<file path="config.mk">
export PLATFORM = asap7
export DESIGN_NAME = unpack_serializer
export DESIGN_NICKNAME = d
export VERILOG_FILES = /design/src/rtl/unpack_serializer.sv
export SDC_FILE = /design/constraint.sdc
export NUM_CORES = 1
export LEC_CHECK = 0
export ABC_AREA = 0
export BUFFER_PORTS_ARGS = -buffer_cell BUFx2_ASAP7_75t_R
export CORE_MARGIN = 1.2
export CORE_UTILIZATION = 55
export CORNER = WC
export CTS_CLUSTER_SIZE = 20
export DETAILED_ROUTE_END_ITERATION = 7
export GPL_ROUTABILITY_DRIVEN = 0
export PLACE_DENSITY = 0.71
export SLEW_MARGIN = 10
export SYNTH_ARGS = -nofsm -noshare
export SYNTH_HDL_FRONTEND = slang
export SYNTH_SLANG_ARGS = --single-unit
</file>
<file path="constraint.sdc">
# times in ps, capacitances in fF
create_clock -name clk -period 730 [get_ports clk]
set_input_delay 146 -clock clk [delete_from_list [all_inputs] [get_ports clk]]
set_output_delay 146 -clock clk [all_outputs]
set_load 0.5 [all_outputs]
</file>
<file path="src/rtl/unpack_serializer.sv">
// Word FIFO plus value shifter: buffers extended words from allocate and emits packed values on a valid/ready stream.
// Define UNPACK_VALUE_COUNT_EN to add the pkt_value_count output.
module unpack_serializer #(
    parameter int WORD_WIDTH = 32,
    parameter int DATA_WIDTH = 7,
    parameter int FIFO_DEPTH = 4
) (
    input  logic                             clk,
    input  logic                             rst,
    input  logic [WORD_WIDTH+DATA_WIDTH-2:0] word_a,
    input  logic [5:0]                       num_values_a,
    input  logic                             new_word_a,
    input  logic                             first_word_a,
    input  logic                             last_word_a,
    output logic                             fifo_full,
    output logic [DATA_WIDTH-1:0]            data_out,
    output logic                             valid_out,
    input  logic                             out_ready,
    output logic                             sop_out,
    output logic                             eop_out,
    output logic                             busy,
    output logic                             overflow_err,
    output logic                             protocol_err
`ifdef UNPACK_VALUE_COUNT_EN
    ,
    output logic [15:0]                      pkt_value_count
`endif
);
    localparam int XW = WORD_WIDTH + DATA_WIDTH - 1;
    localparam int AW = $clog2(FIFO_DEPTH);
    localparam logic [5:0] MAXV = 6'(XW / DATA_WIDTH);

    typedef enum logic {IDLE, SHIFT} state_e;

    logic [XW-1:0] mem_word_q  [FIFO_DEPTH];
    logic [5:0]    mem_cnt_q   [FIFO_DEPTH];
    logic          mem_first_q [FIFO_DEPTH];
    logic          mem_last_q  [FIFO_DEPTH];

    logic [AW:0]   wptr_q, rptr_q;
    state_e        state_q, state_d;
    logic [XW-1:0] shift_q;
    logic [5:0]    remaining_q, count_q;
    logic          first_pending_q, last_flag_q;
    logic          overflow_q, protocol_q;

    logic          empty, full, push, pop, load, load_first, zero_pop, hs;
    logic [5:0]    cnt_clamp;
    logic [XW-1:0] head_word;
    logic [5:0]    head_cnt;
    logic          head_first, head_last;

    assign cnt_clamp  = (num_values_a > MAXV) ? MAXV : num_values_a;
    assign empty      = (wptr_q == rptr_q);
    assign full       = (wptr_q[AW] != rptr_q[AW]) && (wptr_q[AW-1:0] == rptr_q[AW-1:0]);
    assign head_word  = mem_word_q[rptr_q[AW-1:0]];
    assign head_cnt   = mem_cnt_q[rptr_q[AW-1:0]];
    assign head_first = mem_first_q[rptr_q[AW-1:0]];
    assign head_last  = mem_last_q[rptr_q[AW-1:0]];
    // A pop frees the slot on the same edge, so a push into a full FIFO survives it.
    assign push       = new_word_a && (!full || pop);
    assign hs         = (state_q == SHIFT) && out_ready;

    always_ff @(posedge clk) begin
        if (push) begin
            mem_word_q[wptr_q[AW-1:0]]  <= word_a;
            mem_cnt_q[wptr_q[AW-1:0]]   <= cnt_clamp;
            mem_first_q[wptr_q[AW-1:0]] <= first_word_a;
            mem_last_q[wptr_q[AW-1:0]]  <= last_word_a;
        end
    end

    always_ff @(posedge clk or negedge rst) begin
        if (!rst) state_q <= IDLE;
        else      state_q <= state_d;
    end

    always_comb begin
        state_d    = state_q;
        pop        = 1'b0;
        load       = 1'b0;
        load_first = 1'b0;
        zero_pop   = 1'b0;
        case (state_q)
            IDLE: if (!empty) begin
                pop = 1'b1;
                if (head_cnt != 6'd0) begin
                    load       = 1'b1;
                    load_first = head_first | first_pending_q;
                    state_d    = SHIFT;
                end else begin
                    zero_pop = 1'b1;
                end
            end
            SHIFT: if (hs && remaining_q == 6'd1) begin
                if (!empty && head_cnt != 6'd0) begin
                    pop        = 1'b1;
                    load       = 1'b1;
                    load_first = head_first;
                end else begin
                    state_d = IDLE;
                end
            end
            default: state_d = IDLE;
        endcase
    end

    always_comb begin
        valid_out    = (state_q == SHIFT);
        data_out     = valid_out ? shift_q[DATA_WIDTH-1:0] : '0;
        sop_out      = valid_out && first_pending_q && (remaining_q == count_q);
        eop_out      = valid_out && last_flag_q && (remaining_q == 6'd1);
        fifo_full    = full;
        busy         = !empty || valid_out;
        overflow_err = overflow_q;
        protocol_err = protocol_q;
    end

    always_ff @(posedge clk or negedge rst) begin
        if (!rst) begin
            wptr_q          <= '0;
            rptr_q          <= '0;
            shift_q         <= '0;
            remaining_q     <= '0;
            count_q         <= '0;
            first_pending_q <= 1'b0;
            last_flag_q     <= 1'b0;
            overflow_q      <= 1'b0;
            protocol_q      <= 1'b0;
        end else begin
            if (push) wptr_q <= wptr_q + 1'b1;
            if (pop)  rptr_q <= rptr_q + 1'b1;
            if (new_word_a && full && !pop) overflow_q <= 1'b1;
            if (load) begin
                shift_q         <= head_word;
                remaining_q     <= head_cnt;
                count_q         <= head_cnt;
                first_pending_q <= load_first;
                last_flag_q     <= head_last;
            end else if (hs) begin
                shift_q         <= shift_q >> DATA_WIDTH;
                remaining_q     <= remaining_q - 6'd1;
                first_pending_q <= 1'b0;
            end
            // An empty entry still hands its packet start to the next emitted value.
            if (zero_pop && head_first) first_pending_q <= 1'b1;
            if (zero_pop && head_last)  protocol_q      <= 1'b1;
        end
    end

`ifdef UNPACK_VALUE_COUNT_EN
    logic [15:0] pvc_q;
    logic        pvc_done_q;

    always_ff @(posedge clk or negedge rst) begin
        if (!rst) begin
            pvc_q      <= '0;
            pvc_done_q <= 1'b0;
        end else if (hs) begin
            if (sop_out) begin
                pvc_q      <= 16'd1;
                pvc_done_q <= eop_out;
            end else if (!pvc_done_q) begin
                if (pvc_q != 16'hFFFF) pvc_q <= pvc_q + 16'd1;
                pvc_done_q <= eop_out;
            end
        end
    end

    assign pkt_value_count = pvc_q;
`endif
endmodule
</file>
==> flow_results.org, run 1 <==
** Status
- Run status :: finished clean

** Logic synthesis
- Mapped Area :: 175 µm²
- Cell with the most instances after synthesis :: BUFx2
- Cells taking the most area after synthesis :: DFFHQNx1, DFFASRHQNx1, AO32x1
- The netlist uses 31 different library cells.
- Among all flip-flop cells after synthesis, the most frequent one is DFFHQNx1.
- Part of the Yosys area used for sequential elements :: 41.2%
- Flip-flop and latch count after synthesis :: 230
- Ranked by instance count, the synthesized netlist is headed by BUFx2, DFFHQNx1, AO32x1, INVx1, NOR2x1.
- A synthesized cell averages 0.128 µm².
- Synthesis produced 1367 cells.
- Fraction of synthesized cell area taken by the top area cell type :: 28.7%
- Synth warn :: 1
- Of all flip-flops after synthesis, the portion carrying an async set or reset was 25.2%.
- The largest total area in the synthesized netlist belongs to DFFHQNx1.

** Critical path
- Worst setup path class :: reg2reg
- Data required time at the worst endpoint :: 862 ps
- Worst Path Arrival :: 784 ps
- For this run, the slowest stage of the critical path takes 106 ps.
- Broken down by cell family, the worst path's largest delay share belongs to compound AO/OA/AOI/OAI gates.
- Maximum fanout along the worst path :: 31
- Counting cells, the worst reg-to-reg path comes to 8.
- In this run the number of cells on the critical path is 8.
- Type of element capturing the critical path :: register
- Cells traversed along the worst timing path :: BUFx2, NAND2x1, OA211x2, OR4x1, OA21x2, OA211x2, BUFx6f, AO32x1
- The critical path contains buffers and inverters numbering 2 combined.
- For this design, the slowest cell found on the critical path is OA211x2.
- Counting stages on the worst path, the most repeated cell is OA211x2.
- The worst setup path is launched from a register.

** Clocking
- Hold-fix buffer count after cts :: 0
- The tree is rooted in a BUFx4.
- Number of buffers created by CTS :: 28
- CTS clock-pin slew for the worst setup and hold paths :: 24 ps
- In this run the number of H-tree levels came out at 1.
- Count of cells resized by post-cts repair :: 0
- The clock net in this run drives a total of 230 sinks.
- Once the clock tree was built, the setup fixing pass inserted 0 buffers.
- TritonCTS built the clock tree.
- No sink is reached through more buffers than the 3 on the longest clock path.
- The later pin in the worst-skew pair is clocked with a latency of 148 ps.

** Pwr
- Leakage power figure :: 1890 nW
- Sequential cell fraction of total power :: 44.9%
- IR analysis of the VDD net gives a maximum drop of 0.00233 V.
- Power per cell area :: 7360 nW/µm²
- In this run, the combinational gates consume 37.2% of the power.
- For this design the total switching power over the nets is 0.415 mW.
- Clock network power share :: 17.9%
- Switching share of power :: 32.5%
- The internal portion of the total power is 0.860 mW.

** Timing
- For this run, the top clock speed supported by timing is 1.53 GHz.
- Transition time at the pin with the least slew margin :: 254 ps
- Setup violations remaining at the end of the flow were counted as 0.
- The worst path needs 652 ps of the cycle, external delays included.
- Total negative slack for setup checks :: 0 ps
- Between clock sinks in the finished design, the worst skew comes to 13.6 ps.
- The final-report max-slew violation count is 0.
- Worst slew slack as a fraction of its limit :: 20.5%
- Final count of hold timing violations :: 0
- Setup repair after global routing missed its margin :: no
- The final critical path takes up 89.3% of the cycle.

** GRT
- Wire length of the first global-routing pass :: 5390 µm
- Global routing used 24.3% of the available M2 tracks.
- Via count of the first global-routing pass :: 10100
- Gr busiest metal :: M2
- Largest net degree at the start of global routing :: 64
- Global routing consumed, on the M3 layer, 21.0% of the routing resources.
- GR M4 Demand/Resource :: 2.23%
- For this run, the total global-route usage over all layers was measured as 10.2%.
- Overflow left after global routing :: 0

** Place
- Port bufs :: 63
- Final HPWL DP :: 2220 µm
- DP Area :: 167 µm²

** Die
- The floorplan has 65 rows.
- Die Span Y :: 20.2 µm
- 64 I/O pins were placed.
- After floorplanning, the core was sized to cover 312 µm².
- The die is 20.2 µm wide.
- The initial utilization of the core area, before any placement, comes to 56.1%.
- Die Outline Area :: 410 µm²

** Worst hold path
- Worst hold path type :: in2async

** Drt
- Initial DRT Pass Iterations :: 4
- In the routed layout, each cell is associated on average with a via count of 8.04.
- Post-DRT Antenna Nets :: 0
- Total via count in the routed design :: 11500
- After detailed routing, the total wire length is 3550 µm.
- DRC errors left :: 0
- DRT iter0 DRCs :: 381
- Average wire per cell in the routed design :: 2.49 µm

** Layout
- 0 antenna diodes ended up in the layout.
- Area of all placed cells without fillers :: 174 µm²
- Net count reported at finish :: 1327
- Synthesis-to-layout area growth :: -0.850%
- The post-route netlist has 28.2% of its cells at a drive strength greater than 1.

** Job
- Max capacitance violation total :: 0
==> per-stage QoR <==
stage	worst slack [ps]	util, %	power [mW]	hold slack, ps	cells
after floorplan	149	-	1.14	76.3	1424
after global placement	111	53.5	1.05	78.9	1377
after detailed placement	108	53.5	1.05	79.3	1377
after CTS	94.8	55.7	1.28	33.3	1426
after global routing	66.2	55.7	1.32	28.6	1426
final	78.3	55.7	1.28	30.2	1426
==> flip-flops by register name, summed over array words and instances (netlist names) <==
name	flops
remaining_q	6
mem_cnt_q	12
shift_q	38
first_pending_q	1
protocol_err	1
valid_out	1
mem_first_q	4
mem_word_q	152
wptr_q	3
count_q	3
last_flag_q	1
mem_last_q	4
overflow_err	1
rptr_q	3
==> power groups by stage <==
stage	Clock (mW)	Sequential (mW)	Combinational [mW]
finish	0.229	0.573	0.475
global route	0.240	0.580	0.500
CTS	0.229	0.573	0.474
detailed placement	0	0.582	0.473
global placement	0	0.580	0.468
floorplan	0	0.575	0.569
==> worst paths after layout <==
check	start	endpoint	slack, ps
worst max-delay path	rptr_q[1]	mem_word_q[3][15]	78
worst min-delay path	rst	last_flag_q	30
worst max register to register	rptr_q[1]	mem_word_q[3][15]	78
worst min register to register	shift_q[12]	shift_q[5]	79
max in group asynchronous	rst	shift_q[13]	521
min in group clk	word_a[3]	mem_word_q[3][3]	39
==> logic make-up (layout without fill, tap and decap cells) <==
kind of cell    count (synthesis)  count (layout)  share of synthesized area (%)
compound gates                399             399                           25.9
flops                         230             230                           41.2
buf+inv                       419             291                           16.4
simple gates                  308             308                           15.5
xor+xnor                       10              10                          0.916
other cells                     1              58                         0.0250
==> final cells by class <==
| cell class | instances | area (µm²) |
|---|---|---|
| Clock inverter | 4 | 0.233 |
| Inverter | 138 | 6.08 |
| Sequential cell | 230 | 72.1 |
| Fill cell | 1656 | 138 |
| Tap cell | 130 | 3.79 |
| Tie cell | 58 | 2.54 |
| Multi-Input combinational cell | 717 | 74.2 |
| Timing Repair Buffer | 104 | 8.19 |
| Clock buffer | 45 | 6.42 |
==> layer usage <==
layer  wire length (µm)  part of all wire (%)
M2                 1280                    36
M4                  421                    12
M7                    0                     0
M3                 1770                    50
M5                   75                   2.1
M6                    0                     0
==> cell usage in the layout, fill, tap and decap left out, types with 7 or more instances in the layout <==
| master | n |
|---|---|
| AOI21x1 | 11 |
| OAI21x1 | 7 |
| NOR2x1 | 117 |
| BUFx3 | 11 |
| INVx1 | 137 |
| OR2x2 | 18 |
| TIEHIx1 | 58 |
| XNOR2x2 | 10 |
| DFFHQNx1 | 172 |
| NAND2x1 | 40 |
| OA21x2 | 13 |
| AND3x1 | 11 |
| BUFx8 | 26 |
| AO21x1 | 93 |
| AO32x1 | 171 |
| OR3x1 | 7 |
| AOI22x1 | 24 |
| OA211x2 | 62 |
| DFFASRHQNx1 | 58 |
| BUFx2 | 95 |
| AND2x2 | 108 |
| AOI221x1 | 11 |
Power figures use the tool's default switching activity.
==> inputs of run 2 (changes only) <==
--- a/config.mk
+++ b/config.mk
@@ -8,13 +8,13 @@
 export ABC_AREA = 0
 export BUFFER_PORTS_ARGS = -buffer_cell BUFx2_ASAP7_75t_R
 export CORE_MARGIN = 1.2
-export CORE_UTILIZATION = 55
+export CORE_UTILIZATION = 60
 export CORNER = WC
 export CTS_CLUSTER_SIZE = 20
 export DETAILED_ROUTE_END_ITERATION = 7
 export GPL_ROUTABILITY_DRIVEN = 0
-export PLACE_DENSITY = 0.71
-export SLEW_MARGIN = 10
+export PLACE_DENSITY = 0.76
+export SLEW_MARGIN = 0
 export SYNTH_ARGS = -nofsm -noshare
 export SYNTH_HDL_FRONTEND = slang
 export SYNTH_SLANG_ARGS = --single-unit
==> constraint.sdc (replaced) <==
# times in ps, capacitances in fF
create_clock -name clk -period 627 [get_ports clk]
set_input_delay 125.4 -clock clk [delete_from_list [all_inputs] [get_ports clk]]
set_output_delay 125.4 -clock clk [all_outputs]
set_load 0.5 [all_outputs]
==> flow_results.org, run 2 (synthesized netlist as in run 1, its figures left out) <==
** Timing
- The setup violation total in the final timing report is 0 (unchanged).
- Setup repair after global routing left no endpoint under its margin.
- The clock period could shrink to 607 ps.
- The final-report max-slew violation count was 0 (unchanged).
- Transition time at the pin with the least slew margin :: 253 ps (-0.937 ps)
- Timing-limited maximum frequency :: 1.65 GHz
- The final critical-path setup slack was 20.4 ps (-57.9 ps).
- The maximum clock skew at final layout came to 13.2 ps (-0.386 ps).
- Worst slew slack as a fraction of its limit :: 20.8% (+0.29 points)
- Final worst-path cycle share :: 96.7%
- Final count of hold timing violations :: 0 (unchanged)
- The setup TNS after final layout was 0 ps (unchanged).

** Layout
- Flip-flop count of the largest register after layout :: 152 (unchanged)
- Diodes inserted :: 0 (unchanged)
- Most common cell after layout, fill and taps aside :: DFFHQNx1
- Multi-input logic area :: 74.2 µm² (about the same)
- Fraction of layout instances using a drive strength above 1 :: 28.4% (+0.12 points)
- Final core utilization :: 61.3% (+5.6 points)
- Number of filler cells placed in the layout :: 1471 (-11%)
- In the layout the commonest cells are DFFHQNx1, AO32x1, INVx1.
- Net count reported at finish :: 1326 (-0.075%)
- Synthesis-to-layout area growth :: -0.283%
- The sequential cell area came to 72.1 µm² (unchanged).

** GRT
- After global routing, the most crowded layer is M2.
- The number of global-route vias before repair came to 10400 (+3.3%).
- Grt M2 use :: 25.3% (+0.97 points)
- The pin count of the biggest net entering global routing came to 68 (+6.3%).
- Overflow left after global routing :: 0 (unchanged)
- GR Layer Usage M3 :: 23.6% (+2.6 points)
- The first-pass GRT wire length came to 5480 µm (+1.7%).
- Total global-route track usage :: 11.1% (+0.92 points)
- The global-route track usage on M4 was 2.46% (+0.23 points).

** Place
- The number of I/O port buffers was 63 (unchanged).
- The half-perimeter wire length of the detailed placement result came to 2190 µm (-1.4%).
- Pre-CTS WS :: 51.4 ps (-56.4 ps)

** Clocking
- The clock sink total is 230 (unchanged).
- The clock insertion delay at the later pin of the skew report was 148 ps (about the same).
- Root Buffer :: BUFx4
- The number of buffers inserted by hold repair at cts came to 0 (unchanged).
- The maximum root-to-sink buffer count came to 3 (unchanged).
- Number of buffers created by CTS :: 28 (unchanged)
- The post-CTS clock slew at the launch and capture registers of the worst setup and hold paths was 24 ps (about the same).
- TritonCTS built the clock tree.
- CTS H-Tree Depth :: 1 (unchanged)

** Drt
- Routed length on M3 :: 1810 µm (+2.4%)
- Detail Route M4 WL :: 465 µm (+10%)
- WL final :: 3560 µm (+0.48%)
- The post-detailed-route via-to-cell ratio came to 8.18 (+1.6%).
- Total via count in the routed design :: 11600 (+1.1%)
- DRC errors left :: 0 (unchanged)
- The initial DRC count is 420 (+10%).
- The sum of routed wire segments on M2 was 1180 µm (-8.1%).
- The wire length per cell is 2.51 µm (+1.0%).
- The residual antenna-violating net count after detailed routing is 0 (unchanged).
- The total iterations of the first detailed-routing run came to 4 (unchanged).

** Worst hold path
- Worst hold path type :: in2async

** Critical path
- The maximum single-stage delay on the critical path is 126 ps (+20 ps).
- Counting stages on the worst path, the most repeated cell is BUFx2.
- The signal arrival time at the worst endpoint was 481 ps (-303 ps).
- The largest individual stage delay along the critical path comes from the cell DFFASRHQNx1.
- Type of element capturing the critical path :: primary output
- Data required time at the worst endpoint :: 502 ps (-360 ps)
- Largest delay contributor family on the critical path :: flip-flops
- Maximum fanout along the worst path :: 7 (-77%)
- Count of buffering cells on the critical path with inverters included :: 2 (unchanged)
- The worst setup path is of the reg2out kind.
- Critical Path Start Type :: register
- The signal on the critical path passes through XNOR2x2, NAND3x1, BUFx2, OR2x2, BUFx2.

** Die
- Die Span Y :: 19.5 µm (-3.8%)
- The count of pins on the block boundary was 64 (unchanged).
- The floorplan die area came to 379 µm² (-7.4%).
- Core region area :: 285 µm² (-8.7%)
- Horizontal die dimension :: 19.5 µm (-3.8%)
- Starting utilization of the core area :: 61.5% (+5.3 points)
- Row cnt :: 62 (-4.6%)

** Pwr
- Sum of internal, switching and leakage power :: 1.51 mW (+18%)
- Leakage power figure :: 1920 nW (+1.9%)
- Power per cell area :: 8670 nW/µm² (+18%)
- The worst supply voltage drop on vdd came to 0.00322 V (+38%).

** Job
- Max capacitance violation total :: 0 (unchanged)

** Status
- The flow ran to the end, and the final reports show no timing, DRC or antenna violations.
run 2: changes by cell type in the layout (fill, tap and decap cells not counted), moves of 4 or more:
| cell | previous run | this run |
|---|---|---|
| BUFx2 | 95 | 84 |
| BUFx8 | 26 | 30 |
| BUFx6f | 5 | 9 |
| BUFx5 | 2 | 9 |
run 2: routing by layer:
metal	vias to the layer above	share of wire, %
M6	0	0.056
M3	870	51
M5	2	3.0
M1	4347	-
M4	98	13
M7	-	0
M2	6276	33
run 2: cell type report:
type / count / area share (%)
sequential: 230 / 41.3
inverter: 138 / 3.48
timing repair buffer: 103 / 5.00
clock buffer: 47 / 4.07
clock inverter: 1 / 0.0668
tie: 58 / 1.45
tap: 124 / 2.07
multi-input combinational: 717 / 42.5
run 2: where the power goes:
part	switching, mW	internal (mW)
clock network	0.118	0.166
logic	0.282	0.276
registers	0.0862	0.582
total	0.486	1.02
run 2: through the flow:
step,hold WS [ps],instance area (µm²),cells
6_report,9.58,175,1418
5_1_grt,7.47,175,1418
4_1_cts,13.4,174,1418
3_5_place_dp,79.1,167,1370
3_3_place_gp,78.3,167,1370
2_1_floorplan,76.3,178,1424
run 2: repair_timing:
action                     4_1_cts  5_1_grt
setup buffers                    0        0
gates resized for setup          0        2
setup endpoints to repair        0        2
run 2: path summary, 6_finish.rpt:
path | startpoint | endpoint | slack, ps | cells past startpoint
setup / recovery | wptr_q[0] | busy | 20 | 5
hold / removal | rst | protocol_err | 10 | 1
setup reg to reg | remaining_q[3] | shift_q[8] | 36 | 8
hold reg to reg | mem_word_q[0][30] | mem_word_q[0][30] | 80 | 1
max in group asynchronous | rst | shift_q[30] | 450 | 2
min in group clk | word_a[12] | mem_word_q[1][12] | 17 | 2
==> inputs of run 3 (changes only) <==
==> constraint.sdc (replaced) <==
# times in ps, capacitances in fF
create_clock -name clk -period 627 [get_ports clk]
set_input_delay 125.4 -clock clk [delete_from_list [all_inputs] [get_ports clk]]
set_output_delay 125.4 -clock clk [all_outputs]
set_load 10 [all_outputs]
==> flow_results.org, run 3 (synthesized netlist as in run 1, its figures left out) <==
** Critical path
- The maximum fanout along the worst path was 15 (+8).
- Tracing the worst setup path back leads to its startpoint at rptr_q[1].
- Worst Path Arrival :: 479 ps (-2 ps)
- Walking the worst path, the cells encountered are BUFx6f, XNOR2x2, NAND3x1, OR2x2, BUFx3.
- Beginning of the worst register-to-register path :: rptr_q[0]
- Crit path to :: busy
- Critical Path Start Type :: register
- In this run the critical register-to-register path is captured at shift_q[9].
- The maximum single-stage delay on the critical path is 87 ps (-39 ps).
- The worst setup path is captured at a primary output.
- The setup path with the least slack is of type reg2out.
- The endpoint required time on the critical path came to 502 ps (about the same).
- Depth of the worst register-to-register path :: 9 (+1)
- The slack of the worst reg-to-reg path was 42 ps (+6 ps).
- Critical-path top delay cell :: DFFASRHQNx1

** Pwr
- The power density over cell area was 8660 nW/µm² (-0.11%).
- The total design power was 1.51 mW (+0.12%).
- Leakage power figure :: 1940 nW (+0.81%)
- Switching share of power :: 32.7% (+0.55 points)
- Sequential cell fraction of total power :: 44.1% (about the same)
- Internal power :: 1.02 mW (-0.70%)
- Net switching power of the design :: 0.495 mW (+1.8%)
- Clock network power share :: 17.9% (-0.9 points)
- Logic gate share of total power :: 38.1% (+1.1 points)
- The worst supply voltage drop on vdd is 0.00305 V (-5.4%).

** Die
- Die Outline Area :: 379 µm² (unchanged)
- The effective utilization at floorplan was 61.5% (unchanged).
- The standard cell core area was 285 µm² (unchanged).
- Horizontal die dimension :: 19.5 µm (unchanged)
- The count of pins on the block boundary is 64 (unchanged).
- The chip height was 19.5 µm (unchanged).
- Row cnt :: 62 (unchanged)

** Timing
- Setup repair after global routing left no endpoint under its margin.
- Clock Skew :: 15.9 ps (+2.71 ps)
- Final worst-path cycle share :: 96.5% (-0.27 points)
- The post-route minimum period is 605 ps (-1.67 ps).
- The slew of the pin with the lowest slew margin came to 237 ps (-16.3 ps).
- The upper clock frequency limit was 1.65 GHz (+0.28%).
- The count of endpoints failing hold in the final timing report was 0 (unchanged).
- Total negative slack for setup checks :: 0 ps (unchanged)
- The final-report max-slew violation count is 0 (unchanged).
- Worst slew slack as a fraction of its limit :: 25.9% (+5.1 points)
- The setup violation total in the final timing report was 0 (unchanged).

** Clocking
- The number of buffers inserted during clock tree synthesis was 28 (unchanged).
- The tree is rooted in a BUFx4.
- The post-CTS clock slew at the launch and capture registers of the worst setup and hold paths came to 23 ps (-2 ps).
- The depth of the CTS H-tree came to 1 (unchanged).
- Clock tree from TritonCTS :: done
- The clock sink total is 230 (unchanged).
- The maximum root-to-sink buffer count was 3 (unchanged).
- The clock insertion delay at the later pin of the skew report came to 150 ps (+2 ps).

** Layout
- The number of nets in the layout is 1334 (+0.60%).
- Synthesis-to-layout area growth :: -0.0583%
- The library cell used most frequently in the layout, excluding fill and tap cells, is DFFHQNx1.
- Flip-flop count of the largest register after layout :: 152 (unchanged)
- The number of inserted diodes was 0 (unchanged).
- The share of post-route cells with drive strength above 1 was 28.7% (+0.34 points).
- Area of all placed cells without fillers :: 175 µm² (+0.23%)
- The top cell types in the final layout, fill and taps aside, are DFFHQNx1, AO32x1, INVx1.

** GRT
- The first-pass GRT wire length came to 5400 µm (-1.4%).
- The pin count of the biggest net entering global routing came to 78 (+15%).
- Total global-route track usage :: 10.8% (-0.29 points)
- The M2 capacity usage during global routing came to 25.1% (-0.20 points).
- GR M4 Demand/Resource :: 2.29% (-0.16 points)
- The number of global-route vias before repair was 10500 (+0.98%).
- The routing usage on M3 was 22.7% (-0.96 points).
- Gr busiest metal :: M2
- The remaining global-route overflow was 0 (unchanged).

** Drt
- Total via count in the routed design :: 11400 (-1.3%)
- Detail Route M4 WL :: 456 µm (-1.9%)
- DRT iter0 DRCs :: 379 (-9.8%)
- The total iterations of the first detailed-routing run was 4 (unchanged).
- Routed length on M3 :: 1710 µm (-5.3%)
- Sum of routed wire segments on M2 :: 1190 µm (+0.68%)
- The post-detailed-route via-to-cell ratio was 8.02 (-1.9%).
- The number of design rule violations left after detail routing is 0 (unchanged).
- The wire length reported by the detailed router came to 3460 µm (-2.8%).
- Post-DRT Antenna Nets :: 0 (unchanged)
- Average wire per cell in the routed design :: 2.43 µm (-3.4%)

** Place
- The area after detailed placement came to 168 µm² (+0.31%).
- The half-perimeter wire length of the detailed placement result came to 2200 µm (+0.43%).
- The number of I/O port buffers was 63 (unchanged).

** Job
- Max capacitance violation total :: 0 (unchanged)

** Worst hold path
- The tightest min-delay check is of the in2async type.

** Status
- Run status :: finished clean
[run 3: cell types whose count changed in the layout (fill, tap and decap cells not counted), sizes merged]
cell	previous run	this run
BUF	150	159
[run 3: metal layers]
metal / up-vias / part of all wire (%)
M4: 99 / 13
M2: 6131 / 34
M3: 846 / 49
M6: 0 / 0
M1: 4364 / -
M5: 0 / 3.1
M7: - / 0
[run 3: worst min-delay path by stage]
stage	startpoint	to	cells past startpoint
floorplan	mem_word_q[0][30]	mem_word_q[0][30]	1
global placement	mem_word_q[0][30]	mem_word_q[0][30]	1
detailed placement	mem_word_q[0][30]	mem_word_q[0][30]	1
CTS	word_a[12]	mem_word_q[3][12]	2
global route	word_a[12]	mem_word_q[3][12]	2
finish	rst	wptr_q[2]	1
[run 3: per-stage QoR]
stage          utilization (%)  hold slack, ps  instances  worst slack (ps)
2_1_floorplan                -            76.3       1424              46.1
3_3_place_gp              58.9            78.1       1375              66.2
3_5_place_dp              58.9            79.3       1375              55.1
4_1_cts                   61.4            12.7       1425             0.241
5_1_grt                   61.4            6.78       1427              1.97
6_report                  61.4            15.0       1427              22.1
[run 3: area by class of cell]
cell class | count | area [µm²]
fillers | 1492 | 110
tie cells | 58 | 2.54
clock buffers | 48 | 6.75
multi-input cells | 717 | 74.2
flip-flops and latches | 230 | 72.1
repair buffers | 111 | 9.61
well taps | 124 | 3.62
inverters | 138 | 6.08
clock inverters | 1 | 0.0437
[run 3: power groups by stage]
stage | clock network, mW | logic, mW | registers (mW)
floorplan | 0 | 0.677 | 0.669
global placement | 0 | 0.563 | 0.677
detailed placement | 0 | 0.568 | 0.679
CTS | 0.272 | 0.571 | 0.668
global route | 0.283 | 0.606 | 0.675
finish | 0.271 | 0.576 | 0.667
[run 3: timing repair]
action / in CTS / in global routing
setup buffers: 1 / 2
hold endpoints to repair: 0 / 0
setup endpoints to repair: 3 / 2
hold buffers: 0 / 0
resized for setup: 4 / 4
[run 3: worst max-delay path, delay by kind of cell (launching register included)]
family / cells / cell delay, ps
AND/OR/NAND/NOR: 2 / 95
flip-flops: 1 / 87
XOR/XNOR: 1 / 63
buffers and inverters: 2 / 87
